[src/rtl/mux_pipe_reg.sv]
// N-input operand select mux feeding a STAGES-deep valid-tracked pipeline.
// Stall/flush come from the hazard unit; sel_err flags out-of-range selects.
module mux_pipe_reg #(
    parameter int WIDTH  = 8,
    parameter int N_IN   = 4,
    parameter int SEL_W  = 2,
    parameter int STAGES = 2,
    parameter int CNT_W  = 2
) (
    input  logic                    clk,
    input  logic                    rst_n,
    input  logic [N_IN*WIDTH-1:0]   in_data,
    input  logic [SEL_W-1:0]        sel,
    input  logic                    in_valid,
    input  logic                    stall,
    input  logic                    flush,
    input  logic                    err_clr,
    output logic [WIDTH-1:0]        out_data,
    output logic                    out_valid,
    output logic [CNT_W-1:0]        occupancy,
    output logic                    sel_err
);

    logic [STAGES-1:0] vld;
    logic [STAGES-1:0] vld_n;
    logic [WIDTH-1:0]  dat [STAGES];
    logic [WIDTH-1:0]  mux_data;
    logic              sel_ok;
    logic              accept;
    logic              v0;
    logic [WIDTH-1:0]  d0;

    function automatic logic [CNT_W-1:0] popcnt(
        input logic [STAGES-1:0] v
    );
        logic [CNT_W-1:0] c;
        c = '0;
        for (int i = 0; i < STAGES; i++) begin
            c = c + CNT_W'(v[i]);
        end
        return c;
    endfunction

    assign accept = !stall && !flush;
    assign sel_ok = (32'(sel) < 32'(N_IN));

    always_comb begin
        mux_data = '0;
        for (int i = 0; i < N_IN; i++) begin
            if (sel == SEL_W'(i)) begin
                mux_data = in_data[i*WIDTH +: WIDTH];
            end
        end
    end

    // Invalid slots always carry zero data so bubbles read back as 0.
    assign v0 = in_valid && sel_ok;
    assign d0 = v0 ? mux_data : '0;

    always_comb begin
        vld_n = vld;
        if (flush) begin
            vld_n = '0;
        end else if (!stall) begin
            vld_n[0] = v0;
            for (int k = 1; k < STAGES; k++) begin
                vld_n[k] = vld[k-1];
            end
        end
    end

    always_ff @(posedge clk or negedge rst_n) begin
        if (!rst_n) begin
            vld       <= '0;
            occupancy <= '0;
            for (int k = 0; k < STAGES; k++) begin
                dat[k] <= '0;
            end
        end else begin
            vld       <= vld_n;
            occupancy <= popcnt(vld_n);
            if (flush) begin
                for (int k = 0; k < STAGES; k++) begin
                    dat[k] <= '0;
                end
            end else if (!stall) begin
                dat[0] <= d0;
                for (int k = 1; k < STAGES; k++) begin
                    dat[k] <= dat[k-1];
                end
            end
        end
    end

    // Set beats clear when both happen on the same edge.
    always_ff @(posedge clk or negedge rst_n) begin
        if (!rst_n) begin
            sel_err <= 1'b0;
        end else if (accept && in_valid && !sel_ok) begin
            sel_err <= 1'b1;
        end else if (err_clr) begin
            sel_err <= 1'b0;
        end
    end

    assign out_data  = dat[STAGES-1];
    assign out_valid = vld[STAGES-1];

endmodule

[config.mk]
export PLATFORM = ihp-sg13g2
export DESIGN_NAME = mux_pipe_reg
export DESIGN_NICKNAME = d
export VERILOG_FILES = /design/src/rtl/mux_pipe_reg.sv
export SDC_FILE = /design/constraint.sdc
export NUM_CORES = 1
export LEC_CHECK = 0
export ABC_AREA = 1
export BUFFER_PORTS_ARGS = -buffer_cell sg13g2_buf_4
export CAP_MARGIN = 20
export CORE_MARGIN = 24
export CORE_UTILIZATION = 53
export CTS_CLUSTER_SIZE = 4
export DETAILED_ROUTE_END_ITERATION = 12
export GPL_TIMING_DRIVEN = 1
export PLACE_DENSITY = 0.87
export SLEW_MARGIN = 20
export SYNTH_ARGS = -nofsm -noshare
export SYNTH_HDL_FRONTEND = slang
export SYNTH_SLANG_ARGS = --single-unit
[constraint.sdc]
create_clock -name clk -period 1.08 [get_ports clk]
set_input_delay 0.108 -clock clk [delete_from_list [all_inputs] [get_ports clk]]
set_output_delay 0.108 -clock clk [all_outputs]
set_load 0.02 [all_outputs]
After elaboration in Yosys (flattened, before gate mapping). Cells that the tools add are included.

Bits in registers: 20. Latch bits: 0. Memory bits (writable): 0. ROM bits: 0. Input port bits: 40. Output and inout bits: 12. Logic and storage cells: 19. Memories kept: 0.

Add/sub/neg operators: 1. Multipliers: 0. Div/mod/pow operators: 0. $lt $le $gt $ge: 0. Equality and inequality tests: 4. Shift-type cells: 0. Mux-type cells: 9. Bitwise operators: 0. Reductions and logical operators: 1.

Operators by type and width (number): 2-to-1 mux 8 bit (5); 2-to-1 mux 16 bit (2); equality test 2 bit, second input constant (2); 2-to-1 mux 2 bit (2); adder 1 x 1 -> 2 bit (1); equality test 2 x 1 -> 1 bit, second input constant (1); logical NOT 2 bit (1); != test 2 x 1 -> 1 bit, second input constant (1).

Depth between registers and ports, before layout. Gate-level depths: netlist of the first run.

Depth after elaboration: 8. Depth in mapped cells: 7. Mapped depth without buffers: 7.

Worst setup path before layout of the first run. Ideal clock, no wire load.

Path type: in2reg. From: input in_valid. To: register occupancy[0]. Setup time: 0.129 ns. Arrival: 0.502 ns. Data required time: 0.951 ns. Path slack: 0.449 ns. Stages on the path: 4. Path buffers: 0. Path through: inv_1 > nor3_2 > a21oi_2 > xor2_1.

Word-level cells in the longest chain between the ends: 3.

RTL lines: start, declared (line 14) `input logic in_valid,`; 2-to-1 mux 2 bit (line 64) `end else if (!stall) begin`; 2-to-1 mux 2 bit (line 62) `if (flush) begin`; adder 1 x 1 -> 2 bit (line 39) `c = c + CNT_W'(v[i]);`; end signal, assigned (line 81) `occupancy <= popcnt(vld_n);`; end, declared (line 20) `output logic [CNT_W-1:0] occupancy,`.

Every way passes these cells. A chain may end at the register's enable or synchronous reset.

Worst setup path after layout of the first run.
From: register dat (netlist bit out_data[0]). To: output out_data[0].

RTL lines: start, declared (line 26) `logic [WIDTH-1:0] dat [STAGES];`; start signal, assigned by index (line 89) `dat[k] <= dat[k-1];`; end, declared (line 18) `output logic [WIDTH-1:0] out_data,`.

No word-level cell between the ends.

==> results_dict.tcl, run 1 <==
set metrics [dict create \
    synth_xor_xnor_area_share 0.006786 \
    tightestPinTransition_ns 0.2122 \
    drive_gt1_frac 0.2986 \
    synth_comb_area_leader "simple AND/OR/NAND/NOR gates" \
    p_switching_w 0.0002319 \
    io_buffers 49 \
    synth_largest_area_cell "dfrbpq_1" \
    drt-pass1-iter-count 4 \
    cts-root-buf "buf_2" \
    grt-ovfl-total 0 \
    final_cell_mix "buf_4 (49), nand2_1 (40), nor2b_1 (24)" \
    worst_setup_path_end_kind "output port" \
    clk_pin_slew_ns 0.06 \
    post_drt_via_cell_ratio 4.872 \
    ios 52 \
    status "complete, no violations" \
    fp.dieW_um 111.5 \
    cp.required_ns 0.97 \
    netlist_area_um2 2139 \
    ant_nets 0 \
    min_period_over_period 0.5631 \
    wl_per_cell_um 21.64 \
    cts_made_buffers 5 \
    diodes 0 \
    slew_headroom 0.9154 \
    postCtsHoldBufs 0 \
    yosys_warnings 1 \
    cap_viol_max_count 0 \
    ys_seq_elements 20 \
    dieHeight_um 111.5 \
    slowest_delay_ns 0.21 \
    n_tap_cell 0 \
    routed_wirelength_um 4565 \
    crit_type "reg2out" \
    hold_viol 0 \
    holdWs_ns 0.1150 \
    vias 1028 \
    drv_fanout 0 \
    cts_tree "built" \
    syn_to_final_growth_pct 31.38 \
    ctsHtreeMaxLevel 2 \
    syn_inst 162 \
    synth_cell_type_count 17 \
    die_area_um2 12440 \
    synthSimpleGateAreaFrac 0.3622 \
    setup_viol 0 \
    synth.avg_cell_area_um2 13.20 \
    fmaxAchievable_ghz 1.644 \
    crit_fanout 2 \
    switching_share 0.1578 \
    cp_cell_sequence "buf_4" \
    drc 0 \
    synth_compound_area_frac 0.04578 \
    p_int_w 0.001237 \
    vdd_drop_max_uv 2487 \
    fin_crit_ns 0.6081 \
    slowest_stage "dfrbpq_1" \
    pwr-share-clk 0.158 \
    layout.nets 253 \
    route.metal3.wl_um 2345 \
    power.density_nw_per_um2 522.8 \
    gr-usage-all-layers 0.05337 \
    post-cts-setup-buffers 0 \
    cp-start-kind "register" \
    skew_ns 0.004391 \
    wl_metal4_um 2 \
    rsz0062_at_grt "false" \
    final_max_slew_viol_count 0 \
    first_iter_violations 45 \
    detailed_place_hpwl_um 3996 \
    cts_resized 0 \
    critPathArrivalTime_ns 0.50 \
    critPathTopFamily "flip-flops" \
    synth_area_leaders "dfrbpq_1 (46%), nand2_1 (14%), nor2b_1 (10%), nor2_1 (5.8%), inv_1 (5.3%)" \
    synthMuxAreaShare 0 \
    rows 16 \
    syn-num-nets 202 \
    grt_max_degree 9 \
    clk_latency_ns 0.18 \
    hold_class "in2async" \
    grt_pass1_wl_um 7200 \
    comb_power_share 0.138 \
    final.setup.tns_ns 0 \
    wl_metal2_um 2217 \
    start_util 0.5582 \
    layout_commonest_cell "buf_4" \
    synth_top_area_share 0.4580 \
    p_leak_nw 82.63 \
    antenna_found_initial 0 \
    seq_power_share 0.704 \
    clkSinkCount 20 \
    place_congestion 0.5730 \
    first_global_vias 1102 \
    cts_buffer_depth 2 \
    ys_seq_area_frac 0.4580 \
    crit_buf_inv 1 \
    core_area_um2 3832 \
]
-- power by group through the flow --
| stage | clock network, W | registers (W) | logic, W |
|---|---|---|---|
| 2_1_floorplan | 0 | 0.00105 | 0.0000986 |
| 3_3_place_gp | 0 | 0.00105 | 0.000196 |
| 3_5_place_dp | 0 | 0.00105 | 0.000203 |
| 4_1_cts | 0.000240 | 0.00103 | 0.000203 |
| 5_1_grt | 0.000272 | 0.00103 | 0.000222 |
| 6_report | 0.000232 | 0.00104 | 0.000202 |
-- state kept, by name (all words and copies together), names as in the netlist --
signal     flops
occupancy      2
out_data       8
vld            2
dat            8
-- metal layers --
metal | share of wire | track usage
Metal5 | 0 | 0
Metal2 | 0.49 | 0.1204
Metal3 | 0.51 | 0.09549
Metal4 | 0.00044 | 0
-- kinds of logic after synthesis --
logic type                after synthesis
other                                   1
AOI/OAI and AO/OA                      10
DFF                                    20
buffers and inverters                  35
and+or+nand+nor                        95
xor gates and xnor gates                1
-- final cells by class --
type	count	area (um^2)
Clock buffer	5	45.36
Fill cell	184	1022
Inverter	23	128.8
Multi-Input combinational cell	106	887.2
Sequential cell	20	979.8
Tie cell	1	7.258
Timing Repair Buffer	56	762.0
-- final timing paths --
check | slack, ns | endpoint | depth (start not counted) | from
setup / recovery | 0.47 | out_data[0] | 1 | out_data[0]
hold / removal | 0.12 | vld[1] | 1 | rst_n
setup reg to reg | 0.49 | occupancy[0] | 2 | vld[0]
hold reg to reg | 0.30 | out_data[0] | 2 | dat[8]
max in group asynchronous | 0.69 | dat[13] | 2 | rst_n
min in group clk | 0.18 | occupancy[1] | 4 | flush
-- per-stage QoR --
stage | power [W] | setup slack (ns) | instance area (um^2) | utilization | instances
after floorplan | 0.001150 | 0.4486 | 2139 | - | 162
after global placement | 0.001246 | 0.3733 | 2765 | 0.7216 | 206
after detailed placement | 0.001254 | 0.3379 | 2765 | 0.7216 | 206
after CTS | 0.001478 | 0.4590 | 2811 | 0.7334 | 211
after global routing | 0.001528 | 0.4145 | 2811 | 0.7334 | 211
final | 0.001469 | 0.4719 | 2811 | 0.7334 | 211
-- cells in the mapped netlist --
master and count:
nor2_2 2, o21ai_1 8, xor2_1 1, inv_2 2, a22oi_1 1, dfrbpq_1 20
nor3_1 8, nand2_2 3, nand2_1 40, tielo 1, a21oi_2 1, buf_8 3
nor2b_1 24, buf_1 9, inv_1 21, nor2_1 17, nor3_2 1
Power figures use the tool's default switching activity.
==> inputs of run 2 (changes only) <==
- CORE_UTILIZATION: 53 -> 50
- PLACE_DENSITY: 0.87 -> 0.82
- clock period: 1.08 -> 0.8 ns (I/O delays scaled with it)
==> results_dict.tcl, run 2 (synthesized netlist as in run 1, its figures left out) <==
set metrics [dict create \
    routed_wirelength_um 4459 \
    grt-ovfl-total 0 \
    place_area_um2 2767 \
    tightestPinTransition_ns 0.2008 \
    fp.dieW_um 113.4 \
    wl_per_cell_um 21.13 \
    hold_viol 0 \
    critPathTopFamily "flip-flops" \
    layout.nets 253 \
    clkSinkCount 20 \
    grt_pass1_wl_um 7063 \
    antenna_found_initial 0 \
    vdd_drop_max_uv 2228 \
    stdcell_area_um2 2812 \
    first_iter_violations 64 \
    gr-usage-all-layers 0.05093 \
    final_core_util 0.7123 \
    rows 16 \
    hold_class "in2async" \
    min_period_over_period 0.7588 \
    worst_setup_path_end_kind "register" \
    first_global_vias 1135 \
    start_util 0.5418 \
    slowest_delay_ns 0.20 \
    setup_ws_ns 0.1929 \
    fmaxAchievable_ghz 1.647 \
    die_area_um2 12860 \
    diodes 0 \
    cts-root-buf "buf_2" \
    cp.required_ns 0.86 \
    clk_pin_slew_ns 0.05 \
    cts_made_buffers 5 \
    ios 52 \
    dieHeight_um 113.4 \
    critPathArrivalTime_ns 0.67 \
    crit_buf_inv 0 \
    drt-pass1-iter-count 4 \
    io_buffers 49 \
    n_tap_cell 0 \
    drive_gt1_frac 0.3033 \
    post_drt_via_cell_ratio 4.853 \
    ctsHtreeMaxLevel 2 \
    ant_nets 0 \
    place_ws_ns 0.06782 \
    cp_cell_sequence "a22oi_1 > xor2_1" \
    drv_fanout 0 \
    status "complete, no violations" \
    grt_max_degree 9 \
    final_cell_mix "buf_4 (49), nand2_1 (40), nor2b_1 (24)" \
    p_leak_nw 89.03 \
    core_area_um2 3948 \
    crit_fanout 3 \
    rr_endpoint "occupancy[0]" \
    clk_latency_ns 0.18 \
    drc 0 \
    setup_viol 0 \
    r2r_cells 2 \
    r2r_slack_ns 0.19 \
    skew_ns 0.002722 \
    dp_cells 206 \
    layout_commonest_cell "buf_4" \
    power.density_nw_per_um2 702.5 \
    cts_resized 0 \
    vias 1024 \
    rr_startpoint "vld[0]" \
    slowest_stage "dfrbpq_1" \
    place_congestion 0.5640 \
    fin_cells 211 \
    detailed_place_hpwl_um 3908 \
    post-cts-setup-buffers 0 \
    final.setup.tns_ns 0 \
    cp-start-kind "register" \
    crit_type "reg2reg" \
    fin_crit_ns 0.6071 \
    cts_buffer_depth 2 \
    postCtsHoldBufs 0 \
    syn_to_final_growth_pct 31.47 \
    fillers 207 \
    rsz0062_at_grt "false" \
    slew_headroom 0.9199 \
    final_max_slew_viol_count 0 \
    cts_tree "built" \
    cap_viol_max_count 0 \
]
## run 2: routing by layer
layer / wire [um] / global-route usage / share of wire / vias up
Metal2: 2045 / 0.1090 / 0.46 / 419
Metal5: 0 / 0 / 0 / -
Metal4: 64 / 0 / 0.014 / 0
Metal1: - / - / - / 592
Metal3: 2349 / 0.09574 / 0.53 / 13
## run 2: per-stage QoR
step           total power (W)  hold WS, ns
2_1_floorplan         0.001552       0.1770
3_3_place_gp          0.001683       0.2755
3_5_place_dp          0.001693       0.2830
4_1_cts               0.001991      0.09115
5_1_grt               0.002054      0.07588
6_report              0.001976      0.09517
## run 2: report_power, final
group          internal, W  total, W  switching [W]
clock             0.000124  0.000303       0.000179
sequential         0.00139   0.00140      0.0000104
combinational     0.000161  0.000275       0.000114
## run 2: worst max path at each step
stage	from	to	depth (start not counted)
final	vld[0]	occupancy[0]	2
after global placement	sel[1]	dat[9]	7
after global routing	vld[0]	occupancy[0]	2
after floorplan	in_valid	occupancy[0]	4
after detailed placement	sel[1]	dat[10]	7
after CTS	vld[0]	occupancy[0]	2
## run 2: worst reg2reg max path, stage by stage, from the launching register on
cell	delay [ns]
dfrbpq_1	0.20
a22oi_1	0.15
xor2_1	0.13
## run 2: final cells by class
| cell class | instances | area (um^2) | share of cell area |
|---|---|---|---|
| flip-flops and latches | 20 | 979.8 | 0.3484 |
| multi-input cells | 106 | 887.2 | 0.3155 |
| repair buffers | 56 | 763.9 | 0.2716 |
| inverters | 23 | 128.8 | 0.04581 |
| clock buffers | 5 | 45.36 | 0.01613 |
| tie cells | 1 | 7.258 | 0.002581 |
==> inputs of run 3 (changes only) <==
- ABC_AREA: 1 -> 0
- CORE_UTILIZATION: 50 -> 49
- PLACE_DENSITY: 0.82 -> 0.81
==> results_dict.tcl, run 3 <==
set metrics [dict create \
    first_iter_violations 24 \
    rows 16 \
    drc 0 \
    min_period_over_period 0.7471 \
    n_tap_cell 0 \
    setup_ws_ns 0.2023 \
    switching_share 0.1493 \
    synth.avg_cell_area_um2 17.56 \
    vdd_drop_max_uv 4338 \
    synth_cell_type_count 19 \
    rsz0062_at_grt "false" \
    skew_ns 0.002099 \
    syn_to_final_growth_pct 29.63 \
    cap_viol_max_count 0 \
    cp-startpoint "vld[0]" \
    comb_power_share 0.145 \
    grt_pass1_wl_um 6228 \
    r2r_cells 3 \
    rr_startpoint "vld[0]" \
    seq_power_share 0.701 \
    p_int_w 0.001702 \
    ys_seq_elements 20 \
    post_drt_via_cell_ratio 5.391 \
    wl_metal4_um 18 \
    grt_max_degree 9 \
    cts_made_buffers 5 \
    crit_buf_inv 0 \
    cts-root-buf "buf_2" \
    hold_start "flush" \
    start_util 0.5342 \
    hold_viol 0 \
    synth_common_cells "nand3_1 (24), dfrbpq_1 (20), nand2_1 (16), mux2_1 (12), buf_1 (10)" \
    fin_crit_ns 0.5977 \
    highest-signal-layer "Metal4" \
    tightestPinTransition_ns 0.1969 \
    fp.dieW_um 113.9 \
    detailed_place_hpwl_um 3621 \
    synth_largest_area_cell "dfrbpq_1" \
    vias 911 \
    post-cts-setup-buffers 0 \
    crit_type "reg2reg" \
    cp_cell_sequence "mux2_1 > nand2b_2 > xor2_1" \
    postCtsHoldBufs 0 \
    holdWs_ns 0.04883 \
    crit_fanout 3 \
    layout.nets 211 \
    ctsHtreeMaxLevel 2 \
    netlist_area_um2 2125 \
    synth_area_leaders "dfrbpq_1 (46%), mux2_1 (10%), nand3_1 (10%), mux2_2 (5.6%), nand2_1 (5.5%)" \
    place_congestion 0.5895 \
    drv_fanout 0 \
    dieHeight_um 113.9 \
    ys_seq_area_frac 0.4611 \
    clk_latency_ns 0.18 \
    drt-pass1-iter-count 4 \
    grt-ovfl-total 0 \
    fmaxAchievable_ghz 1.673 \
    core_area_um2 3977 \
    ys.flop_type "dfrbpq_1" \
    first_global_vias 1013 \
    slew_headroom 0.9215 \
    critPathTopFamily "flip-flops" \
    worstSetupPathDepth 3 \
    slowest_delay_ns 0.19 \
    die_area_um2 12960 \
    antenna_found_initial 0 \
    syn-num-nets 161 \
    final_max_slew_viol_count 0 \
    status "complete, no violations" \
    crit_end "occupancy[0]" \
    slowest_stage "dfrbpq_1" \
    cts_resized 0 \
    r2r_slack_ns 0.20 \
    route.metal3.wl_um 2453 \
    place_ws_ns 0.07621 \
    p_leak_nw 98.26 \
    diodes 0 \
    ant_nets 0 \
    cp-start-kind "register" \
    cts_buffer_depth 2 \
    layout_commonest_cell "buf_4" \
    yosys_warnings 1 \
    final_cell_mix "buf_4 (50), nand3_1 (24), dfrbpq_1 (20)" \
    p_switching_w 0.0002988 \
    cts_tree "built" \
    power.density_nw_per_um2 726.5 \
    rr_endpoint "occupancy[0]" \
    final.setup.tns_ns 0 \
    synth_top_area_share 0.4611 \
    critPathArrivalTime_ns 0.66 \
    setup_viol 0 \
    io_buffers 49 \
    synth.most_common_cell "nand3_1" \
    wl_per_cell_um 24.69 \
    syn_inst 121 \
    clk_pin_slew_ns 0.05 \
    routed_wirelength_um 4172 \
    worst_setup_path_end_kind "register" \
    clkSinkCount 20 \
    drive_gt1_frac 0.4142 \
    gr-usage-all-layers 0.04587 \
    ios 52 \
    pwr-share-clk 0.154 \
    wl_metal2_um 1701 \
    cp.required_ns 0.87 \
    hold_class "in2reg" \
]
-- run 3: cells by family (layout without fill, tap and decap cells) --
| group | Yosys count | count (layout) | share of synthesized area |
|---|---|---|---|
| AO/OA/AOI/OAI | 8 | 8 | 0.03416 |
| buffers and inverters | 18 | 66 | 0.1059 |
| other | 1 | 1 | 0.003416 |
| multiplexers | 18 | 18 | 0.1588 |
| flip-flops | 20 | 20 | 0.4611 |
| XOR/XNOR | 1 | 1 | 0.006832 |
| AND/OR/NAND/NOR | 55 | 55 | 0.2297 |
-- run 3: worst min path at each step --
stage	end	slack, ns	cells past startpoint
2_1_floorplan	dat[10]	0.18	0
3_3_place_gp	out_data[3]	0.24	2
3_5_place_dp	out_data[1]	0.24	2
4_1_cts	out_data[1]	0.05	2
5_1_grt	out_data[0]	0.03	2
6_report	out_data[1]	0.05	2
-- run 3: final cells by class --
type / instances / area, um^2
Sequential cell: 20 / 979.8
Timing Repair Buffer: 59 / 798.3
Multi-Input combinational cell: 82 / 912.6
Fill cell: 196 / 1223
Tie cell: 1 / 7.258
Inverter: 2 / 10.89
Clock buffer: 5 / 45.36
-- run 3: through the flow --
step	total power, W	util	instance area [um^2]	std cells
detailed placement	0.001714	0.6811	2709	164
floorplan	0.001583	-	2125	121
CTS	0.002012	0.6925	2754	169
global placement	0.001706	0.6811	2709	164
global route	0.002079	0.6925	2754	169
finish	0.002001	0.6925	2754	169
-- run 3: layer usage --
layer | up-vias | track usage
Metal4 | 0 | 0
Metal2 | 395 | 0.08769
Metal1 | 510 | -
Metal3 | 6 | 0.09422
Metal5 | - | 0
-- run 3: power groups by stage --
stage               clock network, W  logic, W  registers, W
finish                      0.000309  0.000289       0.00140
detailed placement                 0  0.000290       0.00142
CTS                         0.000319  0.000291       0.00140
global placement                   0  0.000283       0.00142
floorplan                          0  0.000158       0.00142
global route                0.000366  0.000312       0.00140
